--- src/rtl/method_call_pkg.sv ---
// Shared types and helpers for the method-call driver: FSM state encoding,
// counter widths and a saturating incrementer.
package method_call_pkg;

   typedef enum logic [2:0] {
      IDLE,
      DELAY,
      REQ,
      ACK,
      RUN,
      CAPTURE,
      DONE
   } state_t;

   localparam int unsigned DELAY_W = 16;
   localparam int unsigned WDOG_W  = 32;
   localparam int unsigned CYCLE_W = 32;

   function automatic logic [CYCLE_W-1:0] sat_inc(input logic [CYCLE_W-1:0] v);
      return (v == '1) ? v : v + 1'b1;
   endfunction

endpackage

--- src/rtl/call_watchdog.sv ---
// Watchdog for an outstanding method call: counts enabled cycles since the last
// clear and flags the cycle in which the TIMEOUT-th enabled cycle completes.
module call_watchdog
   import method_call_pkg::*;
#(
   parameter int unsigned TIMEOUT = 10000
) (
   input  logic clk,
   input  logic reset,
   input  logic clear,
   input  logic enable,
   output logic expired
);

   logic [WDOG_W-1:0] count;
   logic [WDOG_W-1:0] count_next;

   assign count_next = sat_inc(count);

   always_ff @(posedge clk or negedge reset) begin
      if (!reset) begin
         count <= '0;
      end else if (clear) begin
         count <= '0;
      end else if (enable) begin
         count <= count_next;
      end
   end

   // Compared against the post-increment value so the FSM leaves in the expiring cycle.
   assign expired = enable && (count_next == WDOG_W'(TIMEOUT));

endmodule

--- src/rtl/method_call_driver.sv ---
// Deterministic caller for a Synthesijer method port: delayed request pulse, busy
// handshake under a watchdog, return capture. Optional macro METHOD_CALL_CYCLE_COUNT_EN.
module method_call_driver
   import method_call_pkg::*;
#(
   parameter int unsigned      RET_W       = 1,
   parameter logic [RET_W-1:0] EXPECT      = RET_W'(1),
   parameter int unsigned      START_DELAY = 100,
   parameter int unsigned      TIMEOUT     = 10000,
   parameter int unsigned      ACK_WAIT    = 4
) (
   input  logic             clk,
   input  logic             reset,
   input  logic             start,
   output logic             callee_req,
   input  logic             callee_busy,
   input  logic [RET_W-1:0] callee_return,
   output logic             done,
   output logic             pass,
   output logic             timeout,
   output logic [RET_W-1:0] ret_value,
   output logic [31:0]      cycles
);

   localparam int unsigned ACK_CW = (ACK_WAIT < 2) ? 1 : $clog2(ACK_WAIT + 1);

   state_t              state;
   state_t              state_next;
   logic [DELAY_W-1:0]  dcnt;
   logic [DELAY_W-1:0]  dcnt_next;
   logic [ACK_CW-1:0]   ack_cnt;
   logic [ACK_CW-1:0]   ack_next;
   logic                wd_clear;
   logic                wd_enable;
   logic                wd_expired;
   logic                capture;
   logic                expire;

   call_watchdog #(
      .TIMEOUT(TIMEOUT)
   ) u_watchdog (
      .clk     (clk),
      .reset   (reset),
      .clear   (wd_clear),
      .enable  (wd_enable),
      .expired (wd_expired)
   );

   always_comb begin
      state_next = state;
      dcnt_next  = dcnt;
      ack_next   = ack_cnt;
      wd_clear   = 1'b0;
      wd_enable  = 1'b0;
      capture    = 1'b0;
      expire     = 1'b0;
      case (state)
         IDLE: begin
            if (start) begin
               state_next = DELAY;
               dcnt_next  = DELAY_W'(START_DELAY);
            end
         end
         DELAY: begin
            dcnt_next = (dcnt == '0) ? '0 : dcnt - 1'b1;
            if (dcnt_next == '0) begin
               state_next = REQ;
            end
         end
         REQ: begin
            wd_clear   = 1'b1;
            ack_next   = '0;
            state_next = ACK;
         end
         ACK: begin
            wd_enable = 1'b1;
            if (wd_expired) begin
               expire     = 1'b1;
               state_next = DONE;
            end else if (callee_busy) begin
               state_next = RUN;
            end else if (ack_cnt == ACK_CW'(ACK_WAIT - 1)) begin
               state_next = CAPTURE;
            end else begin
               ack_next = ack_cnt + 1'b1;
            end
         end
         RUN: begin
            wd_enable = 1'b1;
            // The busy-fall cycle is itself the capture cycle, so RUN skips the CAPTURE state.
            if (wd_expired) begin
               expire     = 1'b1;
               state_next = DONE;
            end else if (!callee_busy) begin
               capture    = 1'b1;
               state_next = DONE;
            end
         end
         CAPTURE: begin
            capture    = 1'b1;
            state_next = DONE;
         end
         DONE: begin
            if (start) begin
               state_next = DELAY;
               dcnt_next  = DELAY_W'(START_DELAY);
            end
         end
         default: begin
            state_next = IDLE;
         end
      endcase
   end

   always_ff @(posedge clk or negedge reset) begin
      if (!reset) begin
         state      <= IDLE;
         dcnt       <= '0;
         ack_cnt    <= '0;
         callee_req <= 1'b0;
         done       <= 1'b0;
         pass       <= 1'b0;
         timeout    <= 1'b0;
         ret_value  <= '0;
      end else begin
         state      <= state_next;
         dcnt       <= dcnt_next;
         ack_cnt    <= ack_next;
         callee_req <= (state_next == REQ);
         done       <= (state_next == DONE);
         if (capture) begin
            ret_value <= callee_return;
            pass      <= (callee_return == EXPECT);
            timeout   <= 1'b0;
         end else if (expire) begin
            pass    <= 1'b0;
            timeout <= 1'b1;
         end else if (state == DONE && start) begin
            pass    <= 1'b0;
            timeout <= 1'b0;
         end
      end
   end

`ifdef METHOD_CALL_CYCLE_COUNT_EN
   logic [CYCLE_W-1:0] cyc_cnt;

   always_ff @(posedge clk or negedge reset) begin
      if (!reset) begin
         cyc_cnt <= '0;
      end else if (state == REQ) begin
         cyc_cnt <= '0;
      end else if (state inside {ACK, RUN, CAPTURE}) begin
         cyc_cnt <= sat_inc(cyc_cnt);
      end
   end

   assign cycles = cyc_cnt;
`else
   assign cycles = '0;
`endif

endmodule

--- config.mk ---
export PLATFORM = ihp-sg13g2
export DESIGN_NAME = method_call_driver
export DESIGN_NICKNAME = d
export VERILOG_FILES = /design/src/rtl/method_call_pkg.sv /design/src/rtl/call_watchdog.sv /design/src/rtl/method_call_driver.sv
export SDC_FILE = /design/constraint.sdc
export NUM_CORES = 1
export LEC_CHECK = 0
export BUFFER_PORTS_ARGS = -buffer_cell sg13g2_buf_4
export CAP_MARGIN = 20
export CORE_ASPECT_RATIO = 2
export CORE_MARGIN = 20
export CORE_UTILIZATION = 30
export CTS_CLUSTER_DIAMETER = 120
export DETAILED_ROUTE_END_ITERATION = 8
export SLEW_MARGIN = 10
export SYNTH_ARGS = -nofsm -noshare
export SYNTH_HDL_FRONTEND = slang
export SYNTH_SLANG_ARGS = --single-unit
--- constraint.sdc ---
create_clock -name clk -period 1.8 [get_ports clk]
set_clock_uncertainty 0.05 [all_clocks]
set_input_delay 0.36 -clock clk [delete_from_list [all_inputs] [get_ports clk]]
set_output_delay 0.36 -clock clk [all_outputs]
set_load 0.03 [all_outputs]
== Word-level counts from Yosys, hierarchy flattened ==
Cells that the tools add are included.

* Add/subtract/negate cells: 3
* Reductions and logical operators: 13
* Mux-type cells: 30
* Equal/unequal tests: 15

{| class="wikitable"
|+ Operators by type and width
! cell !! count
|-
| 32-bit 2-to-1 mux || 3
|-
| 32-bit by 1-bit adder with 32-bit output (second input constant) || 1
|-
| 32-bit by 14-bit == test with 1-bit output (second input constant) || 1
|-
| 32-bit == test (second input constant) || 1
|-
| 16-bit logical NOT || 2
|-
| 16-bit 2-to-1 mux || 2
|-
| 16-bit one-hot mux with 2 select lines || 1
|-
| 3-bit 2-to-1 mux || 10
|-
| 3-bit one-hot mux with 6 select lines || 1
|-
| 16-bit by 1-bit subtractor with 16-bit output (second input constant) || 1
|-
| 3-bit by 2-bit == test with 1-bit output (second input constant) || 4
|-
| 3-bit == test (second input constant) || 4
|-
| 1-bit 2-to-1 mux || 11
|-
| 2-bit != test (second input constant) || 3
|-
| 3-bit one-hot mux with 2 select lines || 1
|-
| 2-bit nonzero test || 3
|-
| 4-bit AND reduction || 1
|-
| 2-bit OR reduction || 2
|-
| 3-bit by 1-bit adder with 3-bit output (second input constant) || 1
|-
| 3-bit by 1-bit == test with 1-bit output (second input constant) || 1
|-
| 3-bit logical NOT || 1
|-
| 3-bit nonzero test || 1
|-
| 1-bit logical AND || 2
|-
| 2-bit by 1-bit != test with 1-bit output (second input constant) || 1
|-
| other kinds (2) || 2
|}

* Input port bits: 5
* Word-level logic and storage cells: 70
* Output and inout port bits: 37
* Register bits: 59

== Depth between registers and ports, before layout ==
Gate-level depths: netlist of the first run.

* Depth in word-level cells: 8
* Depth in mapped cells: 12
* Depth with buffers taken out: 7

== Hierarchy ==
A second synthesis of the first run with hierarchy kept.

* Cell total of the unflattened synthesis: 433
* Area, all modules: 6482.5 um^2

{| class="wikitable"
|+ Modules (own cells, without submodules)
! module !! cells an instance !! sequential area each (um^2) !! instances !! area each (um^2)
|-
| call_watchdog || 215 || 1567.6 || 1 || 3432.8
|-
| method_call_driver || 218 || 1322.7 || 1 || 3049.7
|}

== Worst setup path after synthesis of the first run ==
OpenSTA, ideal clock, no wires.

* Path kind: flip-flop to flip-flop
* From: register u_watchdog.count[0]
* To: register ack_cnt[0]
* Cell stages (with the launch flop): 13
* Setup slack: 0.225 ns
* Setup time: 0.119 ns
* Clock period less this slack: 1.575 ns
* Path buffers: 5
* Arrival time: 1.406 ns
* Required time: 1.631 ns
* Cell sequence: dfrbpq_1 > buf_8 > nand4_1 > buf_4 > nor4_2 > buf_8 > and3_1 > buf_2 > o21ai_1 > nand4_1 > buf_4 > nand4_1 > nor2b_2

* Longest elaborated chain between the ends: 6
* Elaborated cells on any way between the ends: 7
* Those cells by class: 1 x add/sub; 3 x eq/ne; 1 x mux; 2 x reduce/logical

{| class="wikitable"
|+ Ends and longest elaborated chain
! item !! line !! RTL
|-
| from (decl) || call_watchdog.sv:15 || <nowiki>logic [WDOG_W-1:0] count;</nowiki>
|-
| from (signal assigned) || call_watchdog.sv:26 || <nowiki>count <= count_next;</nowiki>
|-
| 32-bit by 1-bit adder with 32-bit output / 32-bit == test (equally long branches) || method_call_pkg.sv:20 || <nowiki>return (v == '1) ? v : v + 1'b1;</nowiki>
|-
| 32-bit 2-to-1 mux * || method_call_pkg.sv:20 ||
|-
| 32-bit by 14-bit == test with 1-bit output * || call_watchdog.sv:31 || <nowiki>assign expired = enable && (count_next == WDOG_W'(TIMEOUT));</nowiki>
|-
| 1-bit logical AND * || call_watchdog.sv:31 ||
|-
| 2-bit != test (no line) * || n/a ||
|-
| 4-bit AND reduction (no line) * || n/a ||
|-
| to (signal assigned) || method_call_driver.sv:128 || <nowiki>ack_cnt <= ack_next;</nowiki>
|-
| to (decl) || method_call_driver.sv:31 || <nowiki>logic [ACK_CW-1:0] ack_cnt;</nowiki>
|}

Mark *: on every way between the ends. The rest lies on a longest branch, timed or not.
A chain may end at the register's enable or synchronous reset.

== Worst setup path in the final report of the first run ==
* From: register u_watchdog.count[2]
* To: register ret_value

* Longest elaborated chain between the ends: 6
* Elaborated cells on any way between the ends: 7
* Those cells by class: 1 x add/sub; 2 x eq/ne; 3 x mux; 1 x reduce/logical

{| class="wikitable"
|+ Ends and longest elaborated chain
! item !! line !! RTL
|-
| 32-bit by 1-bit adder with 32-bit output / 32-bit == test (equally long branches) || method_call_pkg.sv:20 ||
|-
| 32-bit 2-to-1 mux * || method_call_pkg.sv:20 ||
|-
| 32-bit by 14-bit == test with 1-bit output * || call_watchdog.sv:31 ||
|-
| 1-bit logical AND * || call_watchdog.sv:31 ||
|-
| 1-bit 2-to-1 mux * || method_call_driver.sv:91 || <nowiki>if (wd_expired) begin</nowiki>
|-
| 1-bit one-hot mux with 2 select lines * || method_call_driver.sv:57 || <nowiki>case (state)</nowiki>
|-
| to (signal assigned) || method_call_driver.sv:132 || <nowiki>ret_value <= callee_return;</nowiki>
|-
| to (decl) || method_call_driver.sv:21 || <nowiki>output logic [RET_W-1:0] ret_value,</nowiki>
|}

Marks and branches as above.

==> impl_metrics.ini, run 1 <==
[outcome]
outcome = finished, violations left
violations = fanout limit

[worst_setup_path]
critPathMaxFanout = 7
worst-setup-path-type = reg -> reg
path_cells = nand4_1 > nor4_1 > a21oi_1 > nor4_1 > nand4_1 > buf_8 > buf_1 > mux2_1 > nand3_1
cp_top_family = simple AND/OR/NAND/NOR gates
worstRegToRegCells = 9
worst_setup_path_start_kind = register
slowest_stage = nor4_1
max_stage_delay_ns = 0.26
crit_arrival_ns = 1.86
path_depth = 9
required_ns = 1.92
endpoint_kind = register
cp_num_buf_inv = 2
r2r_slack_ns = 0.06

[timing]
max_freq_mhz = 575
slew_viol_final = 0
tightest_slew_ns = 0.377
drv_fanout = 1
setup_tns_ns = 0
setup_viol = 0
holdWs_ns = 0.207
relSlewSlack = 0.849
hold_violations = 0
fin_crit_sh = 0.966
period_needed_ns = 1.74

[global_routing]
grt_max_degree = 17
antenna_found_initial = 0
grt_usage = 0.0526
first_global_vias = 3395
grt_pass1_wl_um = 22200
grt_remaining_overflow = 0

[yosys]
ys_ff_latch = 59
synth_cells = 507
yosys_most_used_dff = dfrbpq_1
yosysMostFrequentCell = o21ai_1
yosysTopAreaCell = dfrbpq_1
synthTopCellsByArea = dfrbpq_1, o21ai_1, a21oi_1, buf_1, nand2_1
yosys-top-cells-count = o21ai_1, dfrbpq_1, buf_1
synth_top_area_share = 0.418
syn_area_um2 = 6920
syn_avg_cell_area_um2 = 13.7
ys_seq_area_frac = 0.418
ys_types = 33
yosysWarnings = 1

[floorplan]
initial_utilization = 0.305
num_tap_cells = 0
die_w_um = 147
pin_count = 42
rows = 56
fp.coreArea_um2 = 22700
die_height_um = 255
die_area_um2 = 37600

[cells_and_area]
layout-drive-gt1-share = 0.0716
instances_no_fill = 559
nets = 561
syn2layout_area_growth_pct = 14.3
fillers = 1484
n_antenna_cell = 0

[detailed_routing]
drt-metal2-wl_um = 7780
drt_first_pass_iters = 4
routedWlPerCell_um = 24.8
metal4WireLength_um = 1100
drt-total-wl_um = 13900
drt-initial-drc-count = 209
postRouteAntennaNets = 0
drc = 0
num_vias = 3663
drt-vias-per-instance = 6.55
top_layer = Metal4
wl_metal3_um = 5000

[power]
max-vdd-ir-drop_uv = 8610
p_leak_nw = 960
p_per_area_nw_per_um2 = 655
power.share.sequential = 0.407
comb_power_share = 0.241
switching_power_mw = 1.43
p_int_mw = 3.75
swShare = 0.277
power.total_mw = 5.18
p_clk_frac = 0.352

[clock_network]
cts_max_level = 4
cts_hold_buf = 0
cts_made_buffers = 17
worstSkewPairLatency_ns = 0.30
cts_root_buffer = buf_8
clockBufferDepth = 2
path_clk_slew_ns = 0.03
cts.sinks = 59
cts_tree = built

[flow_run]
cap_viol_max_count = 0

[placement]
dp.cells = 535
gp_congestion = 0.541
port-buffer-count = 9
hpwlAfterDp_um = 11000

[hold_path]
min_path_type = in -> async
==> final timing paths <==
path                                                 startpoint                               to
worst max-delay path            u_watchdog.count[2]$_DFFE_PN0P_            ret_value$_DFFE_PN0P_
worst min-delay path                                      reset               state[1]$_DFF_PN0_
worst max register to register  u_watchdog.count[2]$_DFFE_PN0P_            ret_value$_DFFE_PN0P_
worst min register to register              timeout$_DFFE_PN0P_              timeout$_DFFE_PN0P_
max in group asynchronous                                 reset  u_watchdog.count[1]$_DFFE_PN0P_
min in group clk                                  callee_return                 pass$_DFFE_PN0P_
==> power groups by stage <==
stage          Clock (mW)  Combinational [mW]  Sequential [mW]
2_1_floorplan           0               0.917             2.10
3_3_place_gp            0                1.20             2.12
3_5_place_dp            0                1.24             2.12
4_1_cts              1.85                1.24             2.11
5_1_grt              1.91                1.39             2.13
6_report             1.83                1.25             2.11
==> per-layer routing <==
metal   up-vias  track usage
Metal5        -            0
Metal4        0      0.00611
Metal3      178       0.0649
Metal2     1644        0.151
Metal1     1841            -
==> through the flow <==
step           utilization  cell area (um2)  worst slack [ns]
6_report             0.349             7910            0.0610
5_1_grt              0.349             7910           -0.0119
4_1_cts              0.348             7890           0.00490
3_5_place_dp         0.314             7110           0.00277
3_3_place_gp         0.314             7110            0.0251
2_1_floorplan            -             7150             0.225
==> registers in the layout, indices dropped and copies added (netlist names) <==
register	cells
u_watchdog.count	32
state	3
callee_req	1
pass	1
ack_cnt	3
done	1
dcnt	16
timeout	1
ret_value	1
==> cell families (layout without fill, tap and decap cells) <==
group	after synthesis	count (layout)	synth area share
XOR/XNOR	1	1	0.00210
flip-flops	59	59	0.418
AO/OA/AOI/OAI	154	154	0.216
buffers and inverters	102	123	0.112
AND/OR/NAND/NOR	188	188	0.246
multiplexers	2	2	0.00524
other	1	32	0.00105
==> timing repair <==
action,CTS,global route
resized for setup,0,1
setup buffers,0,2
endpoints found under the setup margin,0,18
==> worst register-to-register path, stage by stage (launching register included) <==
cell and delay (ns):
dfrbpq_1 0.21, nand4_1 0.25, nor4_1 0.26, a21oi_1 0.08, nor4_1 0.15, nand4_1 0.20
buf_8 0.13, buf_1 0.09, mux2_1 0.14, nand3_1 0.07
==> layout by cell type, fill, tap and decap left out, types with 13 or more instances in the layout <==
| cell | count |
|---|---|
| a21oi_1 | 46 |
| tielo | 32 |
| nand4_1 | 13 |
| a21o_1 | 18 |
| dfrbpq_1 | 59 |
| nand2_1 | 42 |
| nor2_1 | 42 |
| buf_1 | 49 |
| nand3_1 | 20 |
| buf_16 | 16 |
| inv_1 | 41 |
| o21ai_1 | 77 |
| nor4_1 | 14 |
==> layout make-up <==
type	count	area [um2]	area share
clock buffer	17	749	0.0947
clock inverter	5	27.2	0.00344
inverter	36	196	0.0248
multi-input combinational	345	3250	0.411
sequential	59	2890	0.365
tie	32	232	0.0294
timing repair buffer	65	564	0.0713
(Power assumes the default switching activity.)
==> run 2, diff against run 1 <==
--- a/config.mk
+++ b/config.mk
@@ -12,6 +12,7 @@
 export CORE_UTILIZATION = 30
 export CTS_CLUSTER_DIAMETER = 120
 export DETAILED_ROUTE_END_ITERATION = 8
+export PLACE_DENSITY = 0.48
 export SLEW_MARGIN = 10
 export SYNTH_ARGS = -nofsm -noshare
 export SYNTH_HDL_FRONTEND = slang
==> impl_metrics.ini, run 2 (synthesis results as in run 1) <==
[floorplan]
fp.coreArea_um2 = 22700
pin_count = 42
rows = 56
die_w_um = 147
initial_utilization = 0.305
die_height_um = 255
num_tap_cells = 0
die_area_um2 = 37600

[placement]
post-place-ws_ns = 0.0198
gp_congestion = 0.526
port-buffer-count = 9
hpwlAfterDp_um = 11700

[global_routing]
grt_pass1_wl_um = 23500
grt_usage = 0.0570
antenna_found_initial = 0
grt_max_degree = 17
grt_remaining_overflow = 0
first_global_vias = 3431

[power]
max-vdd-ir-drop_uv = 5150
p_per_area_nw_per_um2 = 654
switching_power_mw = 1.48
p_leak_nw = 949
comb_power_share = 0.243
p_clk_frac = 0.355
power.share.sequential = 0.402
p_int_mw = 3.75
swShare = 0.283

[detailed_routing]
postRouteAntennaNets = 0
drt-vias-per-instance = 6.60
metal4WireLength_um = 769
drc = 0
routedWlPerCell_um = 26.6
drt-metal2-wl_um = 9110
num_vias = 3725
wl_metal3_um = 5120
drt_first_pass_iters = 4
drt-initial-drc-count = 231
drt-total-wl_um = 15000

[clock_network]
cts.sinks = 59
clockBufferDepth = 2
cts_max_level = 4
cts_tree = built
cts_made_buffers = 17
worstSkewPairLatency_ns = 0.30
cts_root_buffer = buf_8
path_clk_slew_ns = 0.03

[cells_and_area]
nets = 566
syn2layout_area_growth_pct = 15.4
seqCellArea_um2 = 2890
layout-drive-gt1-share = 0.0798
final_cell_mix = o21ai_1, dfrbpq_1, buf_1
mostFrequentLayoutCell = o21ai_1
reg_top3 = u_watchdog.count x32, dcnt x16
multi_input_area_um2 = 3270
fillers = 1509
largest_reg_flops = 32
max_flop_register = u_watchdog.count
n_antenna_cell = 0

[timing]
max_freq_mhz = 587
worst_slack_ns = 0.0975
period_needed_ns = 1.70
hold_violations = 0
relSlewSlack = 0.843
fin_crit_sh = 0.946
drv_fanout = 1
tightest_slew_ns = 0.394
setup_viol = 0
setup_tns_ns = 0
rsz0062_at_grt = no
slew_viol_final = 0

[outcome]
outcome = finished, violations left
violations = fanout limit

[worst_setup_path]
r2r-end = done$_DFF_PN0_
worst-setup-path-type = reg -> reg
endpoint_kind = register
required_ns = 1.93
worst_setup_path_start_kind = register
critPathMaxFanout = 7
worstRegToRegCells = 11
r2r_slack_ns = 0.1
r2r_start = u_watchdog.count[2]$_DFFE_PN0P_
crit_arrival_ns = 1.83

[hold_path]
min_path_cells = 3
holdCritStartpoint = callee_return
hold_path_end = pass$_DFFE_PN0P_
min_path_type = in -> reg

[flow_run]
cap_viol_max_count = 0
[run 2: cell types whose count changed in the layout (fill, tap and decap cells not counted)]
cell,previous run,this run
nor4_1,14,12
buf_2,6,7
buf_1,49,51
buf_4,9,11
nor4_2,3,5
[run 2: worst max path at each step]
stage	cells past startpoint	startpoint	slack [ns]	to
final	11	u_watchdog.count[2]$_DFFE_PN0P_	0.1	done$_DFF_PN0_
after floorplan	12	u_watchdog.count[0]$_DFFE_PN0P_	0.23	ack_cnt[0]$_DFFE_PN0P_
after detailed placement	10	u_watchdog.count[10]$_DFFE_PN0P_	0.02	done$_DFF_PN0_
after global placement	10	u_watchdog.count[10]$_DFFE_PN0P_	0.02	done$_DFF_PN0_
after CTS	10	u_watchdog.count[10]$_DFFE_PN0P_	0.01	done$_DFF_PN0_
after global routing	11	u_watchdog.count[2]$_DFFE_PN0P_	0.00009	done$_DFF_PN0_
[run 2: area by class of cell]
type	count	area share
multi-input combinational	345	0.410
tie	32	0.0291
clock inverter	5	0.00341
clock buffer	17	0.0938
sequential	59	0.362
timing repair buffer	70	0.0773
inverter	36	0.0245
[run 2: timing repair]
item / CTS / global route
resized for setup: 0 / 5
hold buffers: 0 / 0
setup buffers: 0 / 5
endpoints found under the setup margin: 0 / 24
[run 2: metal layers]
metal	vias to the layer above	global-route usage	share of wire
Metal1	1864	-	-
Metal2	1732	0.173	0.61
Metal3	129	0.0675	0.34
Metal4	0	0.000734	0.051
Metal5	-	0	0
[run 2: through the flow]
stage               instances  utilization  total power, mW  hold slack, ns  instance area [um2]
floorplan                 538            -             3.02           0.213                 7150
global placement          537        0.315             3.37           0.245                 7140
detailed placement        537        0.315             3.38           0.237                 7140
CTS                       559        0.349             5.25           0.183                 7920
global route              564        0.352             5.50           0.180                 7990
finish                    564        0.352             5.22           0.200                 7990
[run 2: power groups by stage]
stage | sequential, mW | combinational, mW | clock, mW
2_1_floorplan | 2.10 | 0.917 | 0
3_3_place_gp | 2.11 | 1.26 | 0
3_5_place_dp | 2.11 | 1.26 | 0
4_1_cts | 2.10 | 1.27 | 1.88
5_1_grt | 2.11 | 1.44 | 1.95
6_report | 2.10 | 1.27 | 1.85
[run 2: worst max-delay path, cell delays in order, from the launching register on]
cell and delay [ns]:
dfrbpq_1 0.21, nand4_1 0.12, buf_2 0.11, nor4_2 0.17, buf_2 0.15, and2_1 0.13
mux2_1 0.11, nand4_1 0.16, buf_8 0.14, buf_2 0.10, nor2b_1 0.09, a21oi_2 0.06
==> run 3, diff against run 2 <==
--- a/config.mk
+++ b/config.mk
@@ -12,7 +12,7 @@
 export CORE_UTILIZATION = 30
 export CTS_CLUSTER_DIAMETER = 120
 export DETAILED_ROUTE_END_ITERATION = 8
-export PLACE_DENSITY = 0.48
+export PLACE_DENSITY = 0.5
 export SLEW_MARGIN = 10
 export SYNTH_ARGS = -nofsm -noshare
 export SYNTH_HDL_FRONTEND = slang
==> constraint.sdc (replaced) <==
create_clock -name clk -period 1.8 [get_ports clk]
set_clock_uncertainty 0.05 [all_clocks]
set_input_delay 0.54 -clock clk [delete_from_list [all_inputs] [get_ports clk]]
set_output_delay 0.54 -clock clk [all_outputs]
set_load 0.03 [all_outputs]
==> impl_metrics.ini, run 3 (synthesis results as in run 1) <==
[outcome]
outcome = finished, violations left
violations = fanout limit

[global_routing]
grt_pass1_wl_um = 22900
grt_usage = 0.0554
grt_remaining_overflow = 0
grt_max_degree = 17
first_global_vias = 3442
antenna_found_initial = 0

[timing]
fin_crit_sh = 0.942
max_freq_mhz = 590
holdWs_ns = 0.242
period_needed_ns = 1.70
drv_fanout = 1
relSlewSlack = 0.844
hold_violations = 0
tightest_slew_ns = 0.391
setup_tns_ns = 0
slew_viol_final = 0
worst_slack_ns = 0.104
setup_viol = 0

[cells_and_area]
final_cell_mix = o21ai_1, dfrbpq_1, buf_1
seqCellArea_um2 = 2900
layout-drive-gt1-share = 0.0864
n_antenna_cell = 0
largest_reg_flops = 32
instances_no_fill = 567
reg_top3 = u_watchdog.count x32, dcnt x16
mostFrequentLayoutCell = o21ai_1
nets = 569
max_flop_register = u_watchdog.count
multi_input_area_um2 = 3260
syn2layout_area_growth_pct = 15.8
finish.utilization = 0.354
postLayoutCellArea_um2 = 8010
fillers = 1494

[hold_path]
hold_path_end = ack_cnt[2]$_DFFE_PN0P_
holdCritStartpoint = ack_cnt[2]$_DFFE_PN0P_
min_path_type = reg -> reg
min_path_cells = 2

[worst_setup_path]
worst_setup_path_start_kind = register
worst-setup-path-type = reg -> reg
endpoint_kind = register
r2r-end = done$_DFF_PN0_
r2r_start = u_watchdog.count[9]$_DFFE_PN0P_
critPathMaxFanout = 8
worstRegToRegCells = 11
crit_arrival_ns = 1.82
cpMostUsedCell = buf_2
required_ns = 1.93
max_stage_delay_ns = 0.19
slowest_stage = dfrbpq_1
r2r_slack_ns = 0.10
path_cells = nand4_1 > buf_2 > nor4_2 > buf_2 > and2_2 > mux2_1 > nand4_1 > buf_8 > buf_2 > nor2b_1 > a21oi_2

[clock_network]
cts_tree = built
cts_made_buffers = 17
cts.sinks = 59
worstSkewPairLatency_ns = 0.30
cts_root_buffer = buf_8
cts_max_level = 4
path_clk_slew_ns = 0.03
clockBufferDepth = 2

[floorplan]
die_area_um2 = 37600
die_w_um = 147
initial_utilization = 0.305
fp.coreArea_um2 = 22700
rows = 56
num_tap_cells = 0
die_height_um = 255
pin_count = 42

[detailed_routing]
drt-vias-per-instance = 6.47
drc = 0
routedWlPerCell_um = 25.4
num_vias = 3667
postRouteAntennaNets = 0
drt-total-wl_um = 14400
drt-initial-drc-count = 285
drt_first_pass_iters = 4

[power]
p_per_area_nw_per_um2 = 653
switching_power_mw = 1.47
p_int_mw = 3.77
power.total_mw = 5.23
comb_power_share = 0.246
max-vdd-ir-drop_uv = 5860
p_clk_frac = 0.354
power.share.sequential = 0.400
swShare = 0.280
p_leak_nw = 950

[flow_run]
cap_viol_max_count = 0

[placement]
hpwlAfterDp_um = 11300
post-place-ws_ns = 0.0524
gp_congestion = 0.541
port-buffer-count = 9
placed_area_um2 = 7180
dp.cells = 540
## run 3: changes by cell type in the layout (fill, tap and decap cells not counted), sizes merged
cell	previous run	this run
buf	87	90
## run 3: worst max-delay path: cells and delay by family (launching register included)
kind                   cells  cell delay [ns]
and+or+nand+nor            5             0.67
AOI/OAI and AO/OA          1             0.06
DFF                        1             0.19
muxes                      1             0.10
buffers and inverters      4             0.49
## run 3: how the worst max path moves through the flow
stage	from	depth (start not counted)	endpoint	slack (ns)
final	u_watchdog.count[9]$_DFFE_PN0P_	11	done$_DFF_PN0_	0.10
after global routing	u_watchdog.count[2]$_DFFE_PN0P_	11	done$_DFF_PN0_	-0.01
after CTS	u_watchdog.count[8]$_DFFE_PN0P_	10	done$_DFF_PN0_	0.05
after detailed placement	u_watchdog.count[8]$_DFFE_PN0P_	10	done$_DFF_PN0_	0.05
after global placement	u_watchdog.count[8]$_DFFE_PN0P_	10	done$_DFF_PN0_	0.08
after floorplan	u_watchdog.count[0]$_DFFE_PN0P_	12	ack_cnt[0]$_DFFE_PN0P_	0.23
## run 3: timing repair
item / CTS / global route
setup buffers: 0 / 5
hold endpoints to repair: 0 / 0
resized for setup: 0 / 6
hold buffers: 0 / 0
setup endpoints to repair: 0 / 17
## run 3: layer usage
metal	part of all wire	wire, um	track usage	vias up
Metal1	-	-	-	1861
Metal2	0.59	8490	0.167	1676
Metal5	0	0	0	-
Metal4	0.057	825	0	0
Metal3	0.35	5090	0.0669	130
## run 3: power by group through the flow
stage,Clock [mW],Sequential (mW),Combinational (mW)
after CTS,1.89,2.09,1.28
after detailed placement,0,2.11,1.28
after global placement,0,2.11,1.27
after global routing,1.95,2.11,1.44
final,1.85,2.09,1.29
after floorplan,0,2.10,0.917
## run 3: cell type report
cell class,instances,share of cell area
clock buffers,17,0.0935
clock inverters,5,0.00340
inverters,36,0.0245
multi-input cells,345,0.407
flip-flops and latches,59,0.362
tie cells,32,0.0290
repair buffers,73,0.0808
